$ cat src/rtl/spi_regbank_ctrl.sv
// Byte-level SPI transaction controller: decodes a R/W command byte and runs
// auto-incrementing register bursts over a 7-bit address / 8-bit data bus.
module spi_regbank_ctrl #(
    parameter logic [7:0] STATUS = 8'hA5,
    parameter logic       CPOL   = 1'b0,
    parameter logic       CPHA   = 1'b0
) (
    input  logic       clk,
    input  logic       reset,
    output logic       cpol,
    output logic       cpha,
    input  logic       select,
    input  logic       start,
    input  logic       done,
    input  logic       busy,
    input  logic [7:0] dout,
    output logic [7:0] din,
    output logic [6:0] reg_addr,
    output logic [7:0] reg_wdata,
    output logic       reg_we,
    output logic       reg_re,
    input  logic [7:0] reg_rdata,
    output logic       overrun,
    input  logic       clr_overrun
);

    typedef enum logic [2:0] {
        IDLE,
        CMD,
        WR_DATA,
        RD_FETCH,
        RD_DATA
    } state_t;

    state_t     state_reg, state_next;
    logic       select_q_reg, start_q_reg, done_q_reg;
    logic [7:0] din_reg, din_next;
    logic [6:0] addr_reg, addr_next;
    logic [7:0] wdata_reg, wdata_next;
    logic       we_reg, we_next;
    logic       re_reg, re_next;
    logic       overrun_reg, overrun_next;
    logic       skip_reg, skip_next;
    logic       overrun_set;

    logic select_rise, start_rise, done_rise;

    assign select_rise = select & ~select_q_reg;
    assign start_rise  = start & ~start_q_reg;
    assign done_rise   = done & ~done_q_reg;

    always_comb begin
        state_next   = state_reg;
        din_next     = din_reg;
        addr_next    = addr_reg;
        wdata_next   = wdata_reg;
        we_next      = 1'b0;
        re_next      = 1'b0;
        skip_next    = skip_reg;
        overrun_set  = 1'b0;

        // Post-write increment lands the cycle after the strobe.
        if (we_reg) begin
            addr_next = addr_reg + 7'd1;
        end

        case (state_reg)
            IDLE: begin
                din_next = STATUS;
                if (select_rise) begin
                    state_next = CMD;
                end
            end
            CMD: begin
                if (done_rise) begin
                    addr_next = dout[6:0];
                    if (dout[7]) begin
                        re_next    = 1'b1;
                        skip_next  = 1'b0;
                        state_next = RD_FETCH;
                    end else begin
                        state_next = WR_DATA;
                    end
                end
            end
            WR_DATA: begin
                if (done_rise) begin
                    wdata_next = dout;
                    we_next    = 1'b1;
                end
            end
            RD_FETCH: begin
                // A byte that starts before the fetch lands is sent as 0xFF;
                // the late read data must not disturb din mid-byte.
                if (start_rise) begin
                    overrun_set = 1'b1;
                    skip_next   = 1'b1;
                    din_next    = 8'hFF;
                end
                if (!re_reg) begin
                    state_next = RD_DATA;
                    if (!(skip_reg || start_rise)) begin
                        din_next = reg_rdata;
                    end
                end
            end
            RD_DATA: begin
                if (done_rise) begin
                    addr_next  = addr_reg + 7'd1;
                    re_next    = 1'b1;
                    skip_next  = 1'b0;
                    state_next = RD_FETCH;
                end
            end
            default: begin
                state_next = IDLE;
            end
        endcase

        // Deselect aborts everything except a write already captured this cycle.
        if (!select) begin
            state_next = IDLE;
            din_next   = STATUS;
            re_next    = 1'b0;
            skip_next  = 1'b0;
        end

        if (overrun_set) begin
            overrun_next = 1'b1;
        end else if (clr_overrun) begin
            overrun_next = 1'b0;
        end else begin
            overrun_next = overrun_reg;
        end
    end

    always_ff @(posedge clk) begin
        if (reset) begin
            state_reg    <= IDLE;
            select_q_reg <= 1'b0;
            start_q_reg  <= 1'b0;
            done_q_reg   <= 1'b0;
            din_reg      <= STATUS;
            addr_reg     <= 7'd0;
            wdata_reg    <= 8'd0;
            we_reg       <= 1'b0;
            re_reg       <= 1'b0;
            overrun_reg  <= 1'b0;
            skip_reg     <= 1'b0;
        end else begin
            state_reg    <= state_next;
            select_q_reg <= select;
            start_q_reg  <= start;
            done_q_reg   <= done;
            din_reg      <= din_next;
            addr_reg     <= addr_next;
            wdata_reg    <= wdata_next;
            we_reg       <= we_next;
            re_reg       <= re_next;
            overrun_reg  <= overrun_next;
            skip_reg     <= skip_next;
        end
    end

    // busy is part of the shifter handshake but overrun is judged from start.
    logic busy_unused;
    assign busy_unused = busy;

    assign cpol      = CPOL;
    assign cpha      = CPHA;
    assign din       = din_reg;
    assign reg_addr  = addr_reg;
    assign reg_wdata = wdata_reg;
    assign reg_we    = we_reg;
    assign reg_re    = re_reg;
    assign overrun   = overrun_reg;

endmodule
$ cat config.mk
export PLATFORM = ihp-sg13g2
export DESIGN_NAME = spi_regbank_ctrl
export DESIGN_NICKNAME = d
export VERILOG_FILES = /design/src/rtl/spi_regbank_ctrl.sv
export SDC_FILE = /design/constraint.sdc
export NUM_CORES = 1
export LEC_CHECK = 0
export CORE_ASPECT_RATIO = 0.75
export CORE_MARGIN = 25
export CORE_UTILIZATION = 55
export CTS_CLUSTER_DIAMETER = 80
export CTS_CLUSTER_SIZE = 5
export DETAILED_ROUTE_END_ITERATION = 10
export DONT_BUFFER_PORTS = 1
export GPL_ROUTABILITY_DRIVEN = 1
export PLACE_DENSITY = 0.71
export SLEW_MARGIN = 5
export SYNTH_ARGS = -nofsm -noshare
export SYNTH_HDL_FRONTEND = slang
export SYNTH_SLANG_ARGS = --single-unit
$ cat constraint.sdc
create_clock -name clk -period 2.1 [get_ports clk]
set_clock_uncertainty 0.2 [all_clocks]
set_input_delay 0.315 -clock clk [delete_from_list [all_inputs] [get_ports clk]]
set_output_delay 0.315 -clock clk [all_outputs]
set_load 0.1 [all_outputs]
# ---- Word level (Yosys, flattened, before mapping)
# Index checks and enable logic that the tools add are counted.
dict set report word_totals {
  reg_bits 33
  input_bits 23
  out_inout_bits 28
  wordCells 67
}
dict set report op_classes {
  n_addsub 1
  eq_ne 10
  muxes 27
  n_bitwise 8
  n_reduce_logical 10
}
# op n
set op_table {}
lappend op_table {{2-to-1 mux 8 bit} 3}
lappend op_table {{2-to-1 mux 7 bit} 3}
lappend op_table {{case mux 8 bit (2 select lines)} 1}
lappend op_table {{case mux 3 bit (5 select lines)} 1}
lappend op_table {{case mux 7 bit (2 select lines)} 1}
lappend op_table {{2-to-1 mux 1 bit} 12}
lappend op_table {{2-to-1 mux 3 bit} 4}
lappend op_table {{inequality test 2 bit, second input constant} 6}
lappend op_table {{AND reduction 5 bit} 2}
lappend op_table {{adder 7 x 1 -> 7 bit, second input constant} 1}
lappend op_table {{equality test 3 x 2 -> 1 bit, second input constant} 2}
lappend op_table {{inverter 1 bit} 5}
lappend op_table {{nonzero test 2 bit} 2}
lappend op_table {{OR reduction 2 bit} 2}
lappend op_table {{bitwise AND 1 bit} 3}
lappend op_table {{equality test 3 x 1 -> 1 bit, second input constant} 1}
lappend op_table {{equality test 3 bit, second input constant} 1}
lappend op_table {{zero test 3 bit} 1}
lappend op_table {{case mux 1 bit (3 select lines)} 1}
lappend op_table {{nonzero test 3 bit} 1}
lappend op_table {{case mux 1 bit (2 select lines)} 1}
lappend op_table {{AND reduction 2 bit} 1}
lappend op_table {{logical OR 1 bit} 1}

# ---- Logic depth before layout (Yosys ltp)
# Gate-level depths: netlist of run 1.
dict set report depth {
  word_depth 6
  depth_mapped 7
  mapped_depth_nobuf 5
}

# ---- Worst setup path after synthesis of run 1
# OpenSTA, ideal clock, no wires.
dict set report synth_timing {
  path_kind {reg-to-reg}
  startpoint {reg addr_reg[0] (netlist: reg_addr[0])}
  endpoint {reg addr_reg[6] (netlist: reg_addr[6])}
  setup_ns 0.138
  arrival_time_ns 1.242
  required_time_ns 1.762
  slack_ns 0.520
  path_stages_with_launch 6
  n_path_buf 0
  synth_period_minus_slack_ns 1.580
  path_cell_list {dfrbpq_1 -> and4_2 -> and3_1 -> o21ai_1 -> xnor2_1 -> a221oi_1}
}
dict set report synth_between {
  elab_chain_len 4
  elab_cells_between_ends 5
  classes_between {1 x add/sub; 4 x mux}
}
# item line_no
set synth_lines {}
lappend synth_lines {{start: declaration} 38} ;# logic [6:0] addr_reg, addr_next;
lappend synth_lines {{start signal: assignment} 156} ;# addr_reg <= addr_next;
lappend synth_lines {{adder 7 x 1 -> 7 bit (*)} {64, 109}}
lappend synth_lines {{2-to-1 mux 7 bit} 63} ;# if (we_reg) begin
lappend synth_lines {{2-to-1 mux 7 bit (on tied branches)} {108, 75}}
lappend synth_lines {{case mux 7 bit (2 select lines) (*)} 67} ;# case (state_reg)
# Mark *: on every way between the ends. The rest lies on a longest branch, timed or not.
# A chain may end at the register's enable or synchronous reset.

# ---- Worst setup path in the final report of run 1
dict set report layout_timing {
  startpoint {in reset}
  endpoint {reg done_q_reg}
}
# item line_no
set layout_rtl {}
lappend layout_rtl {{start: declaration} 9} ;# input logic reset,
lappend layout_rtl {{end signal: assignment} 154} ;# done_q_reg <= done;
lappend layout_rtl {{end: declaration} 36} ;# logic select_q_reg, start_q_reg, done_q_reg;
# No word-level cell between the ends.

==> impl_metrics.env, run 1 <==
export IMPL_antenna_cells=0
export IMPL_core_um2=5800
export IMPL_cts_made_buffers=9
export IMPL_critPathKind="in2reg"
export IMPL_drt_metal2_wl_mm=3.48
export IMPL_crit_family="buffers and inverters"
export IMPL_die_h_um=118
export IMPL_fmax_mhz=626
export IMPL_netlist_instances=222
export IMPL_first_iter_violations=100
export IMPL_peakVddDrop_v=0.00353
export IMPL_grt_first_pass_wirelength_mm=10.7
export IMPL_grt_usage_pct=5.97
export IMPL_power_density_nw_per_um2=331
export IMPL_cts_tree="done"
export IMPL_crit_chain="dlygate4sd3_1, buf_1, buf_1, nor2b_1, dlygate4sd3_1"
export IMPL_area_growth_pct=14.9
export IMPL_seq_area_frac_synth_pct=47.6
export IMPL_vias=1615
export IMPL_netlist_top_cell_by_area="dfrbpq_1"
export IMPL_fanout_violations=0
export IMPL_start_util_pct=58.5
export IMPL_fill_cells=312
export IMPL_yosys_warnings=1
export IMPL_ant_nets=0
export IMPL_post_route_util_pct=67.2
export IMPL_final_cell_mix="dfrbpq_1, tiehi, o21ai_1"
export IMPL_grt_pass1_vias=1620
export IMPL_synth_top_area_share_pct=47.6
export IMPL_whs_ps=8.40
export IMPL_rsz0062_at_grt="false"
export IMPL_tightest_slew_ps=474
export IMPL_cts_sinks=33
export IMPL_status="complete, no violations"
export IMPL_antenna_found_initial=0
export IMPL_drc=0
export IMPL_max_stage_delay_ps=380
export IMPL_ys_ff_latch=33
export IMPL_drt_total_wl_mm=7.02
export IMPL_io_pins=51
export IMPL_finalCritPeriodShare_pct=76.1
export IMPL_mappedNetlistArea_um2=3390
export IMPL_drive_above_1_share_pct=6.67
export IMPL_cts_path_max_buffers=2
export IMPL_cpMaxStageDelayCell="dlygate4sd3_1"
export IMPL_relSlewSlack_pct=81.1
export IMPL_cts_hold_buf=5
export IMPL_critPathCaptureType="flip-flop"
export IMPL_fin_crit_ps=1600
export IMPL_drv_slew=0
export IMPL_cp_arrival_ps=1510
export IMPL_seq_area_um2=1620
export IMPL_hpwl_mm=5.39
export IMPL_postCtsSetupBuffers=0
export IMPL_crit_path_start_kind="primary input"
export IMPL_cts_resized=0
export IMPL_htreeDepth=3
export IMPL_routedWlPerCell_um=24.6
export IMPL_leakagePower_nw=130
export IMPL_synth_area_leaders="dfrbpq_1, o21ai_1, a21oi_1"
export IMPL_worstPathRequired_ps=2010
export IMPL_cts_clk_slew_worst_paths_ps=40
export IMPL_overflow=0
export IMPL_die_w_um=141
export IMPL_holdCritPathClass="in2reg"
export IMPL_wl_metal3_mm=3.34
export IMPL_taps=0
export IMPL_avgSynthCellArea_um2=15.3
export IMPL_hold_violations=0
export IMPL_ys_types=34
export IMPL_wl_metal4_um=200
export IMPL_gp_congestion=0.492
export IMPL_fin_nets=303
export IMPL_drv_cap=0
export IMPL_portBuffers=0
export IMPL_viasPerCell=5.67
export IMPL_cts_root_buf="buf_4"
export IMPL_dieArea_um2=16600
export IMPL_tns_ps=0
export IMPL_rows=17
export IMPL_cp_max_fo=8
export IMPL_multi_input_area_um2=1590
export IMPL_grt_max_degree=17
export IMPL_clk_latency_ps=230
export IMPL_crit_buf_inv=4
export IMPL_firstDrtPassIters=4
export IMPL_setup_violations=0
export IMPL_p_total_w=0.00129
## stage by stage
step           setup slack (ps)  std cells  cell area [µm²]
6_report                    502        285             3900
5_1_grt                     466        285             3900
4_1_cts                     638        283             3880
3_5_place_dp                651        262             3630
3_3_place_gp                662        262             3630
2_1_floorplan               520        255             3630
## metal layers
| metal | up-vias | GRT usage, % | share of wire (%) |
|---|---|---|---|
| Metal3 | 41 | 10.5 | 48 |
| Metal2 | 705 | 13.7 | 50 |
| Metal1 | 869 | - | - |
| Metal5 | - | 0 | 0 |
| Metal4 | 0 | 0 | 2.8 |
## logic make-up (layout without fill, tap and decap cells)
| logic type | Yosys count | in the layout | synth area share [%] |
|---|---|---|---|
| other cells | 2 | 35 | 0.428 |
| xor+xnor | 10 | 10 | 4.28 |
| simple gates | 92 | 92 | 23.6 |
| buf+inv | 19 | 49 | 5.18 |
| compound gates | 66 | 66 | 18.9 |
| flops | 33 | 33 | 47.6 |
## report_power, final
| part | total [W] | switching, W | internal, W |
|---|---|---|---|
| Combinational | 0.000102 | 0.0000727 | 0.0000290 |
| Sequential | 0.000867 | 0.0000139 | 0.000853 |
| Clock | 0.000322 | 0.000155 | 0.000167 |
## area by class of cell
cell class | instances | share of cell area, %
clock inverter | 7 | 0.977
inverter | 8 | 1.16
timing repair buffer | 25 | 5.82
multi-input combinational | 168 | 40.7
clock buffer | 9 | 3.35
sequential | 33 | 41.5
tie | 35 | 6.51
## cells in the mapped netlist
master / count
a21o_1: 3
a21oi_1: 24
a21oi_2: 1
a221oi_1: 3
a22oi_1: 5
and2_1: 6
and3_1: 1
and4_2: 1
buf_1: 5
buf_2: 2
buf_4: 2
buf_8: 2
dfrbpq_1: 33
inv_1: 7
inv_2: 1
nand2_1: 29
nand2b_1: 2
nand2b_2: 2
nand3_1: 9
nand4_1: 2
nor2_1: 20
nor2_2: 1
nor2b_1: 7
nor2b_2: 2
nor3_1: 2
nor3_2: 1
nor4_1: 1
nor4_2: 1
o21ai_1: 30
or2_1: 5
tiehi: 1
tielo: 1
xnor2_1: 6
xor2_1: 4
## path summary, 6_finish.rpt
path / startpoint / end / slack, ps / depth (start not counted)
worst min-delay path: dout[7] / reg_wdata[7] / 8 / 2
worst min register to register: skip_reg / skip_reg / 110 / 2
worst max-delay path: reset / done_q_reg / 500 / 5
worst max register to register: state_reg[0] / reg_addr[6] / 630 / 6
No activity file was read; power rests on OpenSTA's default activity.
==> inputs of run 2 (changes only) <==
Settings changed: ABC_AREA set to 1.
Clock period 2.1 ns to 1.6 ns, I/O delays scaled along.
==> run 2 against run 1 <==
- design area is 10% higher
- combinational power is 100% higher
- synthesized area hardly changed
==> impl_metrics.env, run 2 <==
export IMPL_hold_violations=0
export IMPL_synth_top_area_share_pct=47.6
export IMPL_fin_nets=354
export IMPL_cts_made_buffers=9
export IMPL_tns_ps=0
export IMPL_seq_area_um2=1620
export IMPL_avgSynthCellArea_um2=13.9
export IMPL_cp_max_fo=8
export IMPL_muxShareOfSynthArea_pct=0
export IMPL_die_h_um=118
export IMPL_worstPathRequired_ps=1480
export IMPL_r2r_end="state_reg[0]"
export IMPL_yosys_most_used_dff="dfrbpq_1"
export IMPL_final_cell_area_um2=4290
export IMPL_critPathCaptureType="flip-flop"
export IMPL_rows=17
export IMPL_cts_root_buf="buf_4"
export IMPL_antenna_found_initial=0
export IMPL_crit_chain="dlygate4sd3_1, buf_1, inv_2, buf_1, nand3_1, o21ai_1"
export IMPL_synthTopCellsByCount="nand2_1, dfrbpq_1, inv_1"
export IMPL_dieArea_um2=16600
export IMPL_metal2_usage_pct=14.0
export IMPL_p_total_w=0.00178
export IMPL_setup_violations=0
export IMPL_status="complete, no violations"
export IMPL_worst_path_most_repeated_cell="buf_1"
export IMPL_taps=0
export IMPL_multi_input_area_um2=1500
export IMPL_cts_tree="done"
export IMPL_metal3_usage_pct=11.6
export IMPL_htreeDepth=3
export IMPL_vias=1771
export IMPL_hpwl_mm=5.73
export IMPL_busiest_layer="Metal2"
export IMPL_synth_compound_area_share_pct=16.0
export IMPL_yosys_warnings=1
export IMPL_leakagePower_nw=113
export IMPL_portBuffers=0
export IMPL_final_cell_mix="inv_1, nand2_1, tiehi"
export IMPL_grt_use_metal4_pct=0
export IMPL_first_iter_violations=99
export IMPL_power_density_nw_per_um2=414
export IMPL_cp_arrival_ps=1320
export IMPL_rsz0062_at_grt="false"
export IMPL_synth_comb_area_leader="simple AND/OR/NAND/NOR gates"
export IMPL_antenna_cells=0
export IMPL_start_util_pct=58.6
export IMPL_ys_ff_latch=33
export IMPL_clk_latency_ps=230
export IMPL_synth_area_leaders="dfrbpq_1, nand2_1, o21ai_1"
export IMPL_holdCritPathClass="in2reg"
export IMPL_cts_path_max_buffers=2
export IMPL_netlist_instances=245
export IMPL_fmax_mhz=693
export IMPL_fin_crit_ps=1440
export IMPL_drv_slew=0
export IMPL_fill_cells=289
export IMPL_fanout_violations=0
export IMPL_drc=0
export IMPL_routedWlPerCell_um=22.4
export IMPL_drv_cap=0
export IMPL_firstDrtPassIters=4
export IMPL_crit_path_start_kind="primary input"
export IMPL_cts_sinks=33
export IMPL_seq_area_frac_synth_pct=47.6
export IMPL_placed_area_um2=3820
export IMPL_yosys_area_share_simple_pct=26.1
export IMPL_area_growth_pct=26.3
export IMPL_overflow=0
export IMPL_cp_endpoint="reg_wdata[6]"
export IMPL_mappedNetlistArea_um2=3400
export IMPL_tightest_slew_ps=446
export IMPL_relSlewSlack_pct=82.2
export IMPL_grt_pass1_vias=1819
export IMPL_critPathKind="in2reg"
export IMPL_core_um2=5800
export IMPL_cts_clk_slew_worst_paths_ps=40
export IMPL_die_w_um=141
export IMPL_synth_most_common_cell="nand2_1"
export IMPL_grt_first_pass_wirelength_mm=11.5
export IMPL_drive_above_1_share_pct=10.4
export IMPL_postCtsSetupBuffers=0
export IMPL_grt_usage_pct=6.34
export IMPL_grt_max_degree=12
export IMPL_max_stage_delay_ps=430
export IMPL_r2r_cells=8
export IMPL_post_route_util_pct=74.0
export IMPL_viasPerCell=5.27
export IMPL_drt_total_wl_mm=7.52
export IMPL_rr_startpoint="state_reg[1]"
export IMPL_dp_cells=301
export IMPL_synthXorXnorAreaFrac_pct=2.14
export IMPL_finalCritPeriodShare_pct=90.2
export IMPL_fin_cells=336
export IMPL_crit_start="reset"
export IMPL_ant_nets=0
export IMPL_netlist_top_cell_by_area="dfrbpq_1"
export IMPL_gp_congestion=0.494
export IMPL_io_pins=51
export IMPL_ys_types=26
export IMPL_peakVddDrop_v=0.00332
export IMPL_ff2ff_setup_slack_ps=200
export IMPL_cpMaxStageDelayCell="dlygate4sd3_1"
[run 2: cell count changes after synthesis, moves of 4 or more]
| cell | delta |
|---|---|
| and2_1 | -6 |
| inv_1 | +24 |
| nand2b_1 | +7 |
| nor2_1 | +5 |
| or2_1 | -5 |
| nand2_1 | +9 |
| nand3_1 | +4 |
[run 2: repair_timing]
item,CTS,global route
setup endpoints to repair,0,0
endpoints found under the hold margin,24,1
gates resized for setup,0,0
hold buffers,17,1
[run 2: how the worst min path moves through the flow]
stage | startpoint | endpoint | cells past startpoint
CTS | reg_rdata[3] | din[3] | 2
global placement | reg_wdata[2] | reg_wdata[2] | 2
floorplan | skip_reg | skip_reg | 2
detailed placement | din[3] | din[3] | 2
finish | reg_rdata[3] | din[3] | 2
global route | reg_rdata[3] | din[3] | 2
[run 2: metrics by stage]
stage               hold WS [ps]  setup WS [ps]
floorplan                   79.0           4.47
global placement            85.6            218
detailed placement          96.0            211
CTS                        0.131            203
global route                1.75           31.2
finish                      14.1            157
[run 2: worst max-delay path: cells and delay by family]
family / cells / cell delay (ps)
compound gates: 1 / 80
buf+inv: 4 / 890
simple gates: 1 / 110
[run 2: metal layers]
layer | wire, µm | vias up | share of wire [%]
Metal5 | 0 | - | 0
Metal4 | 100 | 0 | 1.3
Metal3 | 3720 | 18 | 49
Metal2 | 3700 | 782 | 49
Metal1 | - | 971 | -
[run 2: logic make-up (layout without fill, tap and decap cells)]
group,count (synthesis),after routing
AOI/OAI and AO/OA,56,56
xor gates and xnor gates,5,5
buffers and inverters,43,101
DFF,33,33
other,2,35
and+or+nand+nor,106,106
[run 2: final cells by class]
| cell class | instances | share of cell area, % |
|---|---|---|
| Tie cell | 35 | 5.92 |
| Inverter | 37 | 5.12 |
| Timing Repair Buffer | 48 | 12.3 |
| Multi-Input combinational cell | 167 | 35.0 |
| Sequential cell | 33 | 37.8 |
| Clock inverter | 7 | 0.888 |
| Clock buffer | 9 | 3.04 |
[run 2: where the power goes]
part           switching [W]  total, W  internal [W]
logic               0.000141  0.000204     0.0000626
registers          0.0000179   0.00114       0.00113
clock network       0.000210  0.000429      0.000219
==> inputs of run 3 (changes only) <==
Clock period 1.6 ns to 1.7 ns, I/O delays scaled along.
==> run 3 against run 2 <==
- design area is 1.9% lower
- highest routed layer unchanged
- cell count fell by 1.8%
- critical path type unchanged
- flip-flop and latch count stayed put
- largest cell class unchanged
==> impl_metrics.env, run 3 (synthesis results as in run 2) <==
export IMPL_grt_max_degree=12
export IMPL_cts_sinks=33
export IMPL_fin_nets=348
export IMPL_htreeDepth=3
export IMPL_area_growth_pct=24.0
export IMPL_core_um2=5800
export IMPL_portBuffers=0
export IMPL_start_util_pct=58.6
export IMPL_cts_path_max_buffers=2
export IMPL_firstDrtPassIters=4
export IMPL_p_total_w=0.00166
export IMPL_switchingPower_w=0.000345
export IMPL_swShare_pct=20.8
export IMPL_viasPerCell=5.34
export IMPL_cts_root_buf="buf_4"
export IMPL_hpwl_mm=5.47
export IMPL_power_share_clock_pct=24.3
export IMPL_relSlewSlack_pct=81.7
export IMPL_grt_pass1_vias=1861
export IMPL_crit_path_start_kind="primary input"
export IMPL_power_density_nw_per_um2=395
export IMPL_postCtsSetupBuffers=0
export IMPL_routedWlPerCell_um=21.9
export IMPL_grt_usage_pct=6.11
export IMPL_ant_nets=0
export IMPL_antenna_cells=0
export IMPL_drc=0
export IMPL_post_route_util_pct=72.6
export IMPL_worstPathRequired_ps=1610
export IMPL_final_cell_mix="inv_1, nand2_1, dfrbpq_1, tiehi, o21ai_1"
export IMPL_cts_clk_slew_worst_paths_ps=40
export IMPL_hold_violations=0
export IMPL_drv_cap=0
export IMPL_grt_first_pass_wirelength_mm=11.2
export IMPL_cp_max_fo=4
export IMPL_cts_tree="done"
export IMPL_finalCritPeriodShare_pct=92.8
export IMPL_tns_ps=0
export IMPL_drv_slew=0
export IMPL_rsz0062_at_grt="false"
export IMPL_drive_above_1_share_pct=7.58
export IMPL_critPathKind="in2reg"
export IMPL_tightest_slew_ps=459
export IMPL_vias=1762
export IMPL_leakagePower_nw=120
export IMPL_cp_arrival_ps=1490
export IMPL_critPathCaptureType="flip-flop"
export IMPL_die_h_um=118
export IMPL_holdCritPathClass="in2reg"
export IMPL_final_cell_area_um2=4210
export IMPL_placed_area_um2=3770
export IMPL_gp_congestion=0.498
export IMPL_status="complete, no violations"
export IMPL_fmax_mhz=634
export IMPL_dieArea_um2=16600
export IMPL_seqPwrFrac_pct=64.9
export IMPL_taps=0
export IMPL_hold_depth=2
export IMPL_rows=17
export IMPL_setup_violations=0
export IMPL_share_comb_of_total_power_pct=10.8
export IMPL_first_iter_violations=65
export IMPL_fanout_violations=0
export IMPL_io_pins=51
export IMPL_antenna_found_initial=0
export IMPL_cts_made_buffers=9
export IMPL_r2r_cells=7
export IMPL_peakVddDrop_v=0.00381
export IMPL_overflow=0
export IMPL_fin_crit_ps=1580
export IMPL_clk_latency_ps=220
export IMPL_p_int_w=0.00132
export IMPL_drt_total_wl_mm=7.21
export IMPL_die_w_um=141
## run 3: cell count changes in the layout (fill, tap and decap cells not counted), sizes merged
cell,previous run,this run
buf,39,35
dlygate4sd3,18,16
## run 3: final cells by class
| cell class | count | area, µm² |
|---|---|---|
| clock buffers | 9 | 131 |
| clock inverters | 7 | 38.1 |
| fillers | 282 | 1590 |
| inverters | 37 | 220 |
| multi-input cells | 167 | 1500 |
| flip-flops and latches | 33 | 1620 |
| tie cells | 35 | 254 |
| repair buffers | 42 | 452 |
## run 3: path summary, 6_finish.rpt
path	from	endpoint	slack, ps
max	start	overrun	120
min	select	select_q_reg	10
max reg2reg	state_reg[1]	overrun	150
min reg2reg	skip_reg	skip_reg	100
## run 3: metrics by stage
stage	setup WS [ps]	hold slack, ps	instances
2_1_floorplan	81.0	79.0	278
3_3_place_gp	306	92.4	297
3_5_place_dp	281	93.4	297
4_1_cts	171	7.29	328
5_1_grt	51.3	9.28	330
6_report	122	11.2	330
## run 3: power groups by stage
stage,combinational (W),sequential [W],clock (W)
floorplan,0.0000973,0.00112,0
global placement,0.000151,0.00109,0
detailed placement,0.000152,0.00109,0
CTS,0.000175,0.00108,0.000410
global route,0.000200,0.00108,0.000450
finish,0.000180,0.00108,0.000405
## run 3: routing by layer
layer	track usage [%]	wire (µm)	up-vias
Metal2	13.3	3380	769
Metal3	11.3	3660	43
Metal4	0	170	0
Metal5	0	0	-
Metal1	-	-	950
## run 3: worst max-delay path, cell delays in order
cell and delay [ps]:
dlygate4sd3_1 350, inv_1 50, nor2_1 150, inv_1 80
nor2_1 70, inv_1 70, a21oi_1 80, dlygate4sd3_1 390
## run 3: timing repair
action / CTS / global route
endpoints found under the hold margin: 21 / 1
hold buffers: 15 / 1
resized for setup: 0 / 0
